--- config.mk ---
export PLATFORM = ihp-sg13g2
export DESIGN_NAME = druaga_sprite_sched
export DESIGN_NICKNAME = d
export VERILOG_FILES = /design/src/rtl/druaga_sprite_sched.sv
export SDC_FILE = /design/constraint.sdc
export NUM_CORES = 1
export LEC_CHECK = 0
export BUFFER_PORTS_ARGS = -buffer_cell sg13g2_buf_4
export CAP_MARGIN = 0
export CORE_ASPECT_RATIO = 1.4
export CORE_MARGIN = 30
export CORE_UTILIZATION = 30
export CTS_CLUSTER_DIAMETER = 150
export DETAILED_ROUTE_END_ITERATION = 16
export PLACE_DENSITY_LB_ADDON = 0.1
export SLEW_MARGIN = 40
export SYNTH_ARGS = -nofsm -noshare
export SYNTH_HDL_FRONTEND = slang
export SYNTH_SLANG_ARGS = --single-unit
--- constraint.sdc ---
create_clock -name VCLK -period 2.5 [get_ports VCLK]
set_input_delay 0.5 -clock VCLK [delete_from_list [all_inputs] [get_ports VCLK]]
set_output_delay 0.5 -clock VCLK [all_outputs]
set_load 0.02 [all_outputs]
--- src/rtl/druaga_sprite_sched.sv ---
// Per-scanline sprite scheduler: scans 64 attribute entries on HBLANK entry and queues render jobs.
// Optional macro SPR_LIMIT_EN caps the number of jobs per line at MAX_PER_LINE.
module druaga_sprite_sched #(
    parameter int DEPTH = 4
`ifdef SPR_LIMIT_EN
    ,
    parameter int MAX_PER_LINE = 16
`endif
) (
    input  logic        VCLK,
    input  logic        RESET,
    input  logic        HBLANK,
    input  logic [8:0]  VPOS,
    output logic [6:0]  SPRA_A,
    input  logic [23:0] SPRA_D,
    output logic        JOB_VALID,
    input  logic        JOB_READY,
    output logic [7:0]  JOB_CNO,
    output logic [4:0]  JOB_SY,
    output logic [4:0]  JOB_XF,
    output logic [5:0]  JOB_PN,
    output logic [8:0]  JOB_SX,
    output logic        JOB_W32,
    output logic        LINE_DONE,
    output logic        LINE_TRUNC,
    output logic [2:0]  dbg_state
);

    localparam int AW = $clog2(DEPTH);
    localparam int CW = AW + 1;

    typedef enum logic [2:0] {
        IDLE = 3'd0,
        RD0  = 3'd1,
        EV0  = 3'd2,
        RD1  = 3'd3,
        EV1  = 3'd4,
        PUSH = 3'd5
    } state_t;

    typedef struct packed {
        logic [7:0] cno;
        logic [4:0] sy;
        logic [4:0] xf;
        logic [5:0] pn;
        logic [8:0] sx;
        logic       w32;
    } job_t;

    state_t        state;
    logic [5:0]    idx;
    logic [8:0]    vline;
    logic          hb_q;
    job_t          lat_job;
    job_t          fifo_mem [DEPTH];
    job_t          head;
    logic [AW-1:0] wr_ptr;
    logic [AW-1:0] rd_ptr;
    logic [CW-1:0] count;

    logic          hb_rise;
    logic          full;
    logic          push;
    logic          pop;
    logic          last;
    logic [5:0]    idx_next;
    logic          limit_reached;

    logic          sizy;
    logic          sizx;
    logic [8:0]    y;
    logic [8:0]    m;
    logic          hit;
    logic [4:0]    yf;
    logic          unused_spra;

    // Handshake: a job transfers on every rising VCLK where JOB_VALID and JOB_READY are both high.
    // JOB_VALID never depends on JOB_READY; the head job is stable until accepted or flushed by a new scan.

    assign hb_rise  = HBLANK & ~hb_q;
    assign full     = (count == CW'(DEPTH));
    assign pop      = JOB_VALID & JOB_READY & ~hb_rise;
    assign push     = (state == PUSH) & ~hb_rise & (~full | pop);
    assign last     = (idx == 6'd63);
    assign idx_next = idx + 6'd1;

    assign sizy = SPRA_D[19];
    assign sizx = SPRA_D[18];
    assign y    = {1'b0, SPRA_D[15:8]} + 9'h010 + vline;
    assign m    = {1'b1, 8'hF0 ^ {3'b000, sizy, 4'h0}};
    assign hit  = ((y & m) == {1'b0, m[7:0]});
    assign yf   = SPRA_D[17] ? {sizy, 4'hF} : 5'h00;
    assign unused_spra = ^SPRA_D[23:20];

`ifdef SPR_LIMIT_EN
    logic [6:0] hit_cnt;
    assign limit_reached = ((hit_cnt + 7'd1) == 7'(MAX_PER_LINE));

    always_ff @(posedge VCLK) begin
        if (RESET || hb_rise) begin
            hit_cnt <= '0;
        end else if (push) begin
            hit_cnt <= hit_cnt + 7'd1;
        end
    end
`else
    assign limit_reached = 1'b0;
`endif

    always_ff @(posedge VCLK) begin
        if (RESET) begin
            state      <= IDLE;
            idx        <= '0;
            vline      <= '0;
            hb_q       <= 1'b0;
            SPRA_A     <= '0;
            LINE_DONE  <= 1'b0;
            LINE_TRUNC <= 1'b0;
            lat_job    <= '0;
        end else begin
            hb_q       <= HBLANK;
            LINE_DONE  <= 1'b0;
            LINE_TRUNC <= 1'b0;
            if (hb_rise) begin
                // A scan still in flight when the next blank arrives is abandoned.
                if (state != IDLE) begin
                    LINE_TRUNC <= 1'b1;
                end
                vline  <= VPOS + 9'd1;
                idx    <= '0;
                SPRA_A <= '0;
                state  <= RD0;
            end else begin
                case (state)
                    IDLE: state <= IDLE;
                    RD0:  state <= EV0;
                    EV0: begin
                        if (hit) begin
                            lat_job.cno <= SPRA_D[7:0] & {6'h3F, ~sizy, ~sizx};
                            lat_job.xf  <= SPRA_D[16] ? {sizx, 4'hF} : 5'h00;
                            lat_job.sy  <= (y[4:0] & {sizy, 4'hF}) ^ yf;
                            lat_job.w32 <= sizx;
                            SPRA_A      <= {idx, 1'b1};
                            state       <= RD1;
                        end else if (last) begin
                            LINE_DONE <= 1'b1;
                            state     <= IDLE;
                        end else begin
                            idx    <= idx_next;
                            SPRA_A <= {idx_next, 1'b0};
                            state  <= RD0;
                        end
                    end
                    RD1: state <= EV1;
                    EV1: begin
                        lat_job.pn <= SPRA_D[5:0];
                        lat_job.sx <= {SPRA_D[16], SPRA_D[15:8]} - 9'h038;
                        state      <= PUSH;
                    end
                    PUSH: begin
                        if (push) begin
                            if (limit_reached) begin
                                LINE_TRUNC <= 1'b1;
                                state      <= IDLE;
                            end else if (last) begin
                                LINE_DONE <= 1'b1;
                                state     <= IDLE;
                            end else begin
                                idx    <= idx_next;
                                SPRA_A <= {idx_next, 1'b0};
                                state  <= RD0;
                            end
                        end
                    end
                    default: state <= IDLE;
                endcase
            end
        end
    end

    // Job FIFO; a new scan flushes it ahead of any same-cycle push or pop.
    always_ff @(posedge VCLK) begin
        if (RESET || hb_rise) begin
            wr_ptr <= '0;
            rd_ptr <= '0;
            count  <= '0;
        end else begin
            if (push) begin
                wr_ptr <= wr_ptr + AW'(1);
            end
            if (pop) begin
                rd_ptr <= rd_ptr + AW'(1);
            end
            case ({push, pop})
                2'b10:   count <= count + CW'(1);
                2'b01:   count <= count - CW'(1);
                default: count <= count;
            endcase
        end
    end

    always_ff @(posedge VCLK) begin
        if (push) begin
            fifo_mem[wr_ptr] <= lat_job;
        end
    end

    assign head      = fifo_mem[rd_ptr];
    assign JOB_VALID = (count != '0);
    assign JOB_CNO   = head.cno;
    assign JOB_SY    = head.sy;
    assign JOB_XF    = head.xf;
    assign JOB_PN    = head.pn;
    assign JOB_SX    = head.sx;
    assign JOB_W32   = head.w32;
    assign dbg_state = state;

endmodule

==> results of run 1 <==
-- sequential cells by signal, summed over array words and instances (netlist names), named ones only --
register	flops
LINE_DONE	1
hb_q	1
fifo_mem	124
count	3
vline	9
idx	6
lat_job	31
dbg_state	3
wr_ptr	2
rd_ptr	2
LINE_TRUNC	1
SPRA_A	7
-- worst max-delay path, stage by stage --
cell	delay [ns]
buf_4	0.07
a22oi_1	0.10
o21ai_1	0.11
a221oi_1	0.32
a21o_1	0.19
o21ai_1	0.11
a21oi_1	0.34
buf_1	0.19
nand4_1	0.13
nand4_1	0.06
-- routing by layer --
| metal | global-route usage | vias up | part of all wire |
|---|---|---|---|
| Metal1 | - | 3398 | - |
| Metal2 | 0.1232 | 2707 | 0.55 |
| Metal3 | 0.07941 | 40 | 0.45 |
| Metal4 | 0 | 0 | 0.0057 |
| Metal5 | 0 | - | 0 |
-- path summary, 6_finish.rpt --
path,from,to,slack (ns)
setup / recovery,SPRA_D[9],idx[2],0.53
hold / removal,SPRA_A[0],SPRA_A[0],0.31
setup reg to reg,vline[1],idx[2],0.57
hold reg to reg,SPRA_A[0],SPRA_A[0],0.31
-- cell usage after synthesis (3+ instances only) --
cell | number | area share
xor2_1 | 10 | 0.0086
a21o_1 | 3 | 0.0023
or4_1 | 4 | 0.0034
a22oi_1 | 5 | 0.0032
xnor2_1 | 25 | 0.021
nor2_1 | 43 | 0.018
nand2b_1 | 21 | 0.011
o21ai_1 | 24 | 0.013
and2_1 | 15 | 0.0081
mux4_1 | 31 | 0.070
nand3_1 | 21 | 0.011
dfrbpq_1 | 192 | 0.56
buf_1 | 59 | 0.025
buf_2 | 6 | 0.0032
nor3_1 | 17 | 0.0091
nor2b_1 | 13 | 0.0070
mux2_1 | 125 | 0.13
inv_1 | 16 | 0.0052
nand4_1 | 10 | 0.0064
a221oi_1 | 10 | 0.0086
or2_1 | 3 | 0.0016
a21oi_1 | 47 | 0.025
buf_8 | 4 | 0.0056
nor4_1 | 7 | 0.0045
nand2_1 | 69 | 0.030
-- cell families (layout without fill, tap and decap cells) --
group | Yosys count | count (layout) | share of synthesized area
compound gates | 89 | 89 | 0.05219
simple gates | 229 | 229 | 0.1153
flops | 192 | 192 | 0.5568
buf+inv | 87 | 208 | 0.04103
mux | 156 | 156 | 0.2042
xor+xnor | 35 | 35 | 0.03007
other cells | 1 | 192 | 0.0004296
-- through the flow --
stage	total power (uW)	cell area (sq um)
5_1_grt	8568	21600
4_1_cts	8404	21600
3_5_place_dp	4424	19370
3_3_place_gp	4424	19370
2_1_floorplan	4360	18280
6_report	8336	21600
-- power breakdown --
| part | total, uW | switching, uW | internal, uW |
|---|---|---|---|
| clock | 3940 | 1100 | 2840 |
| sequential | 4200 | 12.5 | 4190 |
| combinational | 196 | 121 | 75.4 |
-- cell type report --
class                           instances  area share
Multi-Input combinational cell        509      0.3143
Timing Repair Buffer                  143     0.07872
Sequential cell                       192      0.4355
Inverter                               16    0.004033
Clock buffer                           49      0.1029
Tie cell                              192     0.06452
==> impl_results.md, run 1 <==
* Status: finished with violations
* Failing checks: max-fanout violations
* WL final at 32.50 mm
* Critical path capture point type: flop
* Clock root buffer: buf_16
* First-pass GRT wire length at 49.41 mm
* Drt drc at 0
* Clk buf depth at 3
* Arr. time, crit path at 2.14 ns
* Worst slew pin tran at 0.5068 ns
* Min-Delay Path Class: flop to flop
* Flops & latches, synth at 192
* Die height at 340.8 microns
* 1st-pass router iterations at 4
* Register area at 9406 sq um
* Worst setup SP type: input pin
* I/O pin count at 84
* I/O Buffers at 79
* Multi-input gate area at 6788 sq um
* Metal2 wire length at 17.85 mm
* Fin worst setup slack at 0.5310 ns
* DP HPWL at 25.00 mm
* Routed vias/inst at 5.581
* Vias at 6,145
* Total gr overflow at 0
* Largest net degree at the start of global routing at 17
* Clock sink total at 192
* RSZ-0062 raised after global routing: false
* Metal4 wire len at 186 microns
* Setup violators final at 0
* Skew-Pair Late Insertion Delay at 0.29 ns
* Max Cap Violations at 0
* Post-synthesis cell type count at 31
* Detail Route Antenna Nets at 0
* Commonest non-fill, non-tap cells in the layout: dfrbpq_1, tiehi, mux2_1, buf_4, nand2_1
* Fin nets at 1,140
* DR iter-0 viols at 175
* Antenna diodes at 0
* PostCTS Resize Cnt at 0
* Worst slew margin at 0.7979
* Post-Syn Instances at 789
* Number of global-route vias before repair at 6,730
* Final hold slack at 0.3057 ns
* Die area at 88,790 sq um
* Tapcells at 0
* Core Area at 55,990 sq um
* Setup TNS at 0 ns
* Fraction of layout cells with a size suffix above 1 at 0.1362
* Fin cells at 1,101
* PwrDens at 386.0 nW/um^2
* Critical path class: input pin to flop
* Area Growth Syn to Fin at 27.84%
* Peak VDD IR at 5795 uV
* GR Util All Layers at 0.04953
* Avg WL per Cell at 29.52 microns
* Starting Density at 0.3017
* Post-route clock period utilization at 0.7876
* Hold Path Depth at 2
* CTS tree: done
* Hold bufs inserted after CTS at 0
* Pre-CTS setup slack at 0.2153 ns
* Clock skew at 0.006409 ns
* Sequential share of the synthesized area at 0.5568
* Fill count at 3,457
* Syn avg cell area at 21.41 sq um
* Post-CTS setup buffers at 0
* Final hold violation count at 0
* Synth Flop Type: dfrbpq_1
* Post-layout minimum cycle time at 1.969 ns
* H-tree levels at 5
* Max Fclk at 507.9 MHz
* FF-to-FF path depth at 9
* Worst-path clk slew at 0.02 ns
* Mapped Area at 16,890 sq um
* CP required at 2.67 ns
* Num CTS Buffers at 49
* Synth Warn # at 1
* Routed wl Metal3 at 14.47 mm
* Routability cong. at 0.5117
* Std-Cell Rows at 74
* Final Core Density at 0.3857
* Die X at 260.6 microns
* Placed insts at 1,052
* Pins Over Slew Limit at 0
* Max-fanout violation count at 1
* Critical path fanouts, max at 8
* Initial antenna violation count at 0
* Pleak at 2.283 uW
Note: power is estimated with default switching activity, not from simulation.
==> run 2, diff against run 1 <==
ABC_AREA = 1   (was unset)
clock period = 2.02 ns   (was 2.5 ns; I/O delays follow)
==> run 2 against run 1 <==
Net effect: the run still ends with max-fanout violations unresolved; non-clock buffer count rose by 48; worst setup slack lost 0.33 ns; combinational power grew 39%; sequential power grew 24%; register-to-register slack got worse by 0.20 ns; cell count rose by 29%; critical path type is now flop to primary output; clock skew grew 0.0010 ns; sequential cell count unchanged.
==> impl_results.md, run 2 <==
* Max Cap Violations at 0
* Synth Flop Type: dfrbpq_1
* Min-Delay Path Class: input pin to flop
* Number of global-route vias before repair at 7,930
* Largest register FFs at 124
* Comb power frac at 0.030
* Post-route clock period utilization at 0.9025
* Tapcells at 0
* RSZ-0062 raised after global routing: false
* Worst setup SP type: flop
* Arr. time, crit path at 1.42 ns
* Vias at 7,452
* Simple-gate portion of the synthesized area at 0.1770
* Hold bufs inserted after CTS at 0
* Avg WL per Cell at 24.76 microns
* Critical path class: flop to primary output
* Most frequent cell after synthesis: nand2_1
* Area Growth Syn to Fin at 26.49%
* Final hold violation count at 0
* PwrDens at 425.7 nW/um^2
* Pins Over Slew Limit at 0
* Skew-Pair Late Insertion Delay at 0.38 ns
* Multi-input gate area at 6251 sq um
* Post-synthesis cell type count at 29
* CTS tree: done
* Std-Cell Rows at 73
* Sequential power share at 0.576
* GR Util All Layers at 0.05299
* R2r setup slk at 0.37 ns
* Most flop-heavy register: fifo_mem
* Worst slew margin at 0.8854
* Status: finished with violations
* Post-synthesis compound-gate area fraction at 0.1764
* 1st-pass router iterations at 4
* Top flop regs: fifo_mem (124), lat_job (31), vline (9)
* Hold_sp: RESET
* Synth Warn # at 1
* Peak VDD IR at 12,700 uV
* Fin cells at 1,420
* Placed insts at 1,371
* WL final at 35.15 mm
* Worst-path clk slew at 0.03 ns
* Mapped Area at 16,740 sq um
* Die X at 259.7 microns
* Top cells by count, synth: nand2_1, dfrbpq_1, o21ai_1
* Critical path capture point type: primary output
* Setup TNS at 0 ns
* Clock skew at 0.007447 ns
* Detail Route Antenna Nets at 0
* Antenna diodes at 0
* NetSw at 1380 uW
* Starting Density at 0.3046
* Fin nets at 1,459
* Net Sw Frac at 0.1530
* Fill count at 3,542
* Int Power at 7633 uW
* Total gr overflow at 0
* Syn avg cell area at 15.87 sq um
* Largest family of logic cells by synthesized area: simple AND/OR/NAND/NOR gates
* Pleak at 2.203 uW
* Synth area leader: dfrbpq_1
* Num CTS Buffers at 49
* XOR/XNOR share of the synthesized area at 0.01994
* Failing checks: max-fanout violations
* Fraction of layout cells with a size suffix above 1 at 0.1394
* Setup violators final at 0
* Critical path fanouts, max at 8
* Initial antenna violation count at 0
* PostCTS Resize Cnt at 0
* First-pass GRT wire length at 53.80 mm
* Commonest non-fill, non-tap cells in the layout: nand2_1, dfrbpq_1, tiehi, o21ai_1, a21oi_1
* Flops & latches, synth at 192
* Leading cell type in the layout, fill and taps excluded: nand2_1
* DP HPWL at 27.72 mm
* Core Area at 54,970 sq um
* Worst slew pin tran at 0.2874 ns
* Yosys top cell area share at 0.5619
* Drt drc at 0
* Max-fanout violation count at 1
* Largest net degree at the start of global routing at 17
* DR iter-0 viols at 259
* I/O Buffers at 79
* Max Fclk at 548.6 MHz
* H-tree levels at 5
* Clock sink total at 192
* Routability cong. at 0.4954
* Power share of the clock group at 0.394
* Clk buf depth at 3
* Top post-synthesis cells by area: dfrbpq_1, nand2_1, o21ai_1
* Crit Reg-Reg Startpoint: vline[0]
* Die height at 339.5 microns
* I/O pin count at 84
* Clock root buffer: buf_8
* Sequential share of the synthesized area at 0.5619
* Post-synthesis mux area share at 0
* Post-CTS setup buffers at 0
* Post-layout minimum cycle time at 1.823 ns
* CP required at 1.62 ns
* Post-Syn Instances at 1,055
* Routed vias/inst at 5.248
* Register area at 9406 sq um
* Die area at 88,150 sq um
## run 2: critical path, cell delays in order (launching register included)
cell      delay, ns
dfrbpq_1       0.22
buf_8          0.11
buf_1          0.15
buf_1          0.20
a21oi_1        0.13
a22oi_1        0.11
buf_4          0.13
## run 2: cell type report
class / count / share of cell area
flip-flops and latches: 192 / 0.4442
multi-input cells: 710 / 0.2952
repair buffers: 191 / 0.1010
clock buffers: 49 / 0.07103
tie cells: 192 / 0.06580
inverters: 86 / 0.02279
## run 2: final timing paths
| check | end | depth (start not counted) |
|---|---|---|
| min reg2reg | fifo_mem[2][20] | 2 |
| max | JOB_SX[4] | 6 |
| min | dbg_state[0] | 2 |
| max reg2reg | lat_job[29] | 14 |
## run 2: stage by stage
| step | utilization | hold WS, ns | instance area, sq um | total power, uW | setup slack [ns] |
|---|---|---|---|---|---|
| 2_1_floorplan | - | 0.2680 | 18130 | 5405 | 0.3953 |
| 3_3_place_gp | 0.3579 | 0.2769 | 19670 | 5512 | 0.06206 |
| 3_5_place_dp | 0.3579 | 0.2818 | 19670 | 5512 | 0.07437 |
| 4_1_cts | 0.3852 | 0.1621 | 21180 | 9080 | 0.1135 |
| 5_1_grt | 0.3852 | 0.1596 | 21180 | 9279 | 0.01726 |
| 6_report | 0.3852 | 0.1914 | 21180 | 9015 | 0.1970 |
## run 2: logic make-up (layout without fill, tap and decap cells)
family                    count (synthesis)  after routing
DFF                                     192            192
other                                     1            192
buffers and inverters                   152            326
and+or+nand+nor                         372            372
xor gates and xnor gates                 23             23
AOI/OAI and AO/OA                       315            315
## run 2: layer usage
metal | global-route usage | wire (microns) | vias up
Metal1 | - | - | 4179
Metal2 | 0.1344 | 19940 | 3226
Metal3 | 0.08288 | 14910 | 47
Metal4 | 0 | 304 | 0
Metal5 | 0 | 0 | -
## run 2: power groups by stage
| stage | sequential (uW) | clock, uW | combinational, uW |
|---|---|---|---|
| global placement | 5240 | 0 | 273 |
| finish | 5190 | 3550 | 273 |
| detailed placement | 5240 | 0 | 273 |
| floorplan | 5240 | 0 | 167 |
| CTS | 5190 | 3620 | 274 |
| global route | 5190 | 3780 | 312 |
==> run 3, diff against run 2 <==
ABC_CLOCK_PERIOD_IN_PS = 2020   (was unset)
CORE_ASPECT_RATIO = 0.8   (was 1.4)
==> run 3 against run 2 <==
Net effect: the flow still finishes with violations (max-fanout violations); register-to-register slack worse by 0.03 ns; maximum frequency shrank 1.6%; combinational power is 2% lower; die area down 0.25%; total power shrank 0.28%; sequential share of layout area grew 0.084 points; clock skew decreased by 0.0013 ns; worst setup slack lost 0.030 ns; sequential power barely moved; core utilization grew 0.055 points; critical endpoint is now JOB_SX[7].
==> impl_results.md, run 3 (synthesis gave the netlist of run 2 again) <==
* Die area at 87,930 sq um
* DR iter-0 viols at 203
* Std-Cell Rows at 55
* 1st-pass router iterations at 4
* Worst path max stage delay at 0.23 ns
* Avg WL per Cell at 24.04 microns
* CP required at 1.62 ns
* Initial antenna violation count at 0
* Design Area, Final at 21,140 sq um
* Drt drc at 0
* CTS tree: done
* H-tree levels at 5
* Net Sw Frac at 0.1510
* Total gr overflow at 0
* Post-route clock period utilization at 0.9175
* Metal4 wire len at 108 microns
* Critical path class: flop to primary output
* Commonest non-fill, non-tap cells in the layout: nand2_1, dfrbpq_1, tiehi, o21ai_1, a21oi_1
* Die height at 271.3 microns
* Worst slew pin tran at 0.3315 ns
* Fraction of layout cells with a size suffix above 1 at 0.1388
* NetSw at 1357 uW
* Die X at 324.1 microns
* RSZ-0062 raised after global routing: false
* Area Growth Syn to Fin at 26.25%
* Pre-CTS setup slack at 0.07798 ns
* Comb power frac at 0.030
* WL final at 34.12 mm
* Post-layout minimum cycle time at 1.853 ns
* Skew-Pair Late Insertion Delay at 0.38 ns
* Max-fanout violation count at 1
* I/O Buffers at 79
* Peak VDD IR at 6839 uV
* Num CTS Buffers at 49
* Metal2 wire length at 17.15 mm
* First-pass GRT wire length at 52.65 mm
* Setup violators final at 0
* Multi-input gate area at 6251 sq um
* Power share of the clock group at 0.393
* Clock sink total at 192
* Largest net degree at the start of global routing at 17
* Core Area at 54,790 sq um
* Largest register FFs at 124
* Worst setup SP type: flop
* Clock skew at 0.006143 ns
* Tapcells at 0
* Detail Route Antenna Nets at 0
* Clock root buffer: buf_8
* Fill count at 3,515
* Min-Delay Path Class: input pin to flop
* Pleak at 2.198 uW
* Int Power at 7631 uW
* Antenna diodes at 0
* GR Util All Layers at 0.05165
* Hold bufs inserted after CTS at 0
* Crit-path slowest cell: dfrbpq_1
* Clk buf depth at 3
* Starting Density at 0.3056
* Worst slew margin at 0.8678
* Register area at 9406 sq um
* Max Cap Violations at 0
* Leading cell type in the layout, fill and taps excluded: nand2_1
* Final hold slack at 0.1621 ns
* Final hold violation count at 0
* Max Fclk at 539.6 MHz
* Fin worst setup slack at 0.1667 ns
* Number of global-route vias before repair at 8,003
* Status: finished with violations
* Vias at 7,468
* DP HPWL at 26.80 mm
* Setup TNS at 0 ns
* Critical path capture point type: primary output
* Post-CTS setup buffers at 0
* Sequential power share at 0.577
* Top flop regs: fifo_mem (124), lat_job (31), vline (9)
* I/O pin count at 84
* Routed wl Metal3 at 16.86 mm
* Most flop-heavy register: fifo_mem
* PwrDens at 425.3 nW/um^2
* Fin nets at 1,458
* Placed Area at 19,630 sq um
* Arr. time, crit path at 1.45 ns
* Worst-path clk slew at 0.03 ns
* Failing checks: max-fanout violations
* Routability cong. at 0.5071
* Routed vias/inst at 5.263
* Worst-path cell chain: buf_4 -> buf_1 -> buf_1 -> a21oi_1 -> a22oi_1 -> buf_4
* Pins Over Slew Limit at 0
* Critical path fanouts, max at 8
[run 3: changes by cell type in the layout (fill, tap and decap cells not counted)]
cell and change:
buf_8 -4, inv_2 +1, buf_2 -3, inv_1 -1, buf_1 +1, buf_4 +5
[run 3: routing by layer]
layer	share of wire	GRT usage	vias up
Metal1	-	-	4176
Metal5	0	0	-
Metal4	0.0032	0	0
Metal3	0.49	0.09400	28
Metal2	0.50	0.1144	3264
[run 3: stage by stage]
step           total power, uW  cells    util
6_report                  8990   1419  0.3858
5_1_grt                   9266   1419  0.3858
4_1_cts                   9073   1419  0.3857
3_5_place_dp              5504   1370  0.3583
3_3_place_gp              5504   1370  0.3583
2_1_floorplan             5405   1246       -
[run 3: path summary, 6_finish.rpt]
path	from	to	slack, ns	depth (start not counted)
worst max-delay path	flop	JOB_SX[7]	0.17	6
worst min-delay path	RESET	dbg_state[0]	0.16	2
worst max register to register	vline[0]	lat_job[20]	0.34	14
worst min register to register	fifo_mem[3][19]	fifo_mem[3][19]	0.29	2
[run 3: repair_timing]
item	in CTS	in global routing
endpoints found under the hold margin	0	0
gates resized for setup	0	2
setup endpoints to repair	0	7
[run 3: power groups by stage]
stage	combinational (uW)	sequential (uW)	clock [uW]
after CTS	267	5190	3620
final	267	5190	3530
after global routing	306	5190	3770
after detailed placement	265	5240	0
after global placement	266	5240	0
after floorplan	167	5240	0
[run 3: area by class of cell]
class,count,area share
tie,192,0.06593
inverter,86,0.02292
sequential,192,0.4450
timing repair buffer,190,0.09924
multi-input combinational,710,0.2957
clock buffer,49,0.07117
[run 3: worst max-delay path, delay by kind of cell (launching register included)]
family,cells,cell delay (ns)
DFF,1,0.23
AOI/OAI and AO/OA,2,0.23
buffers and inverters,4,0.61
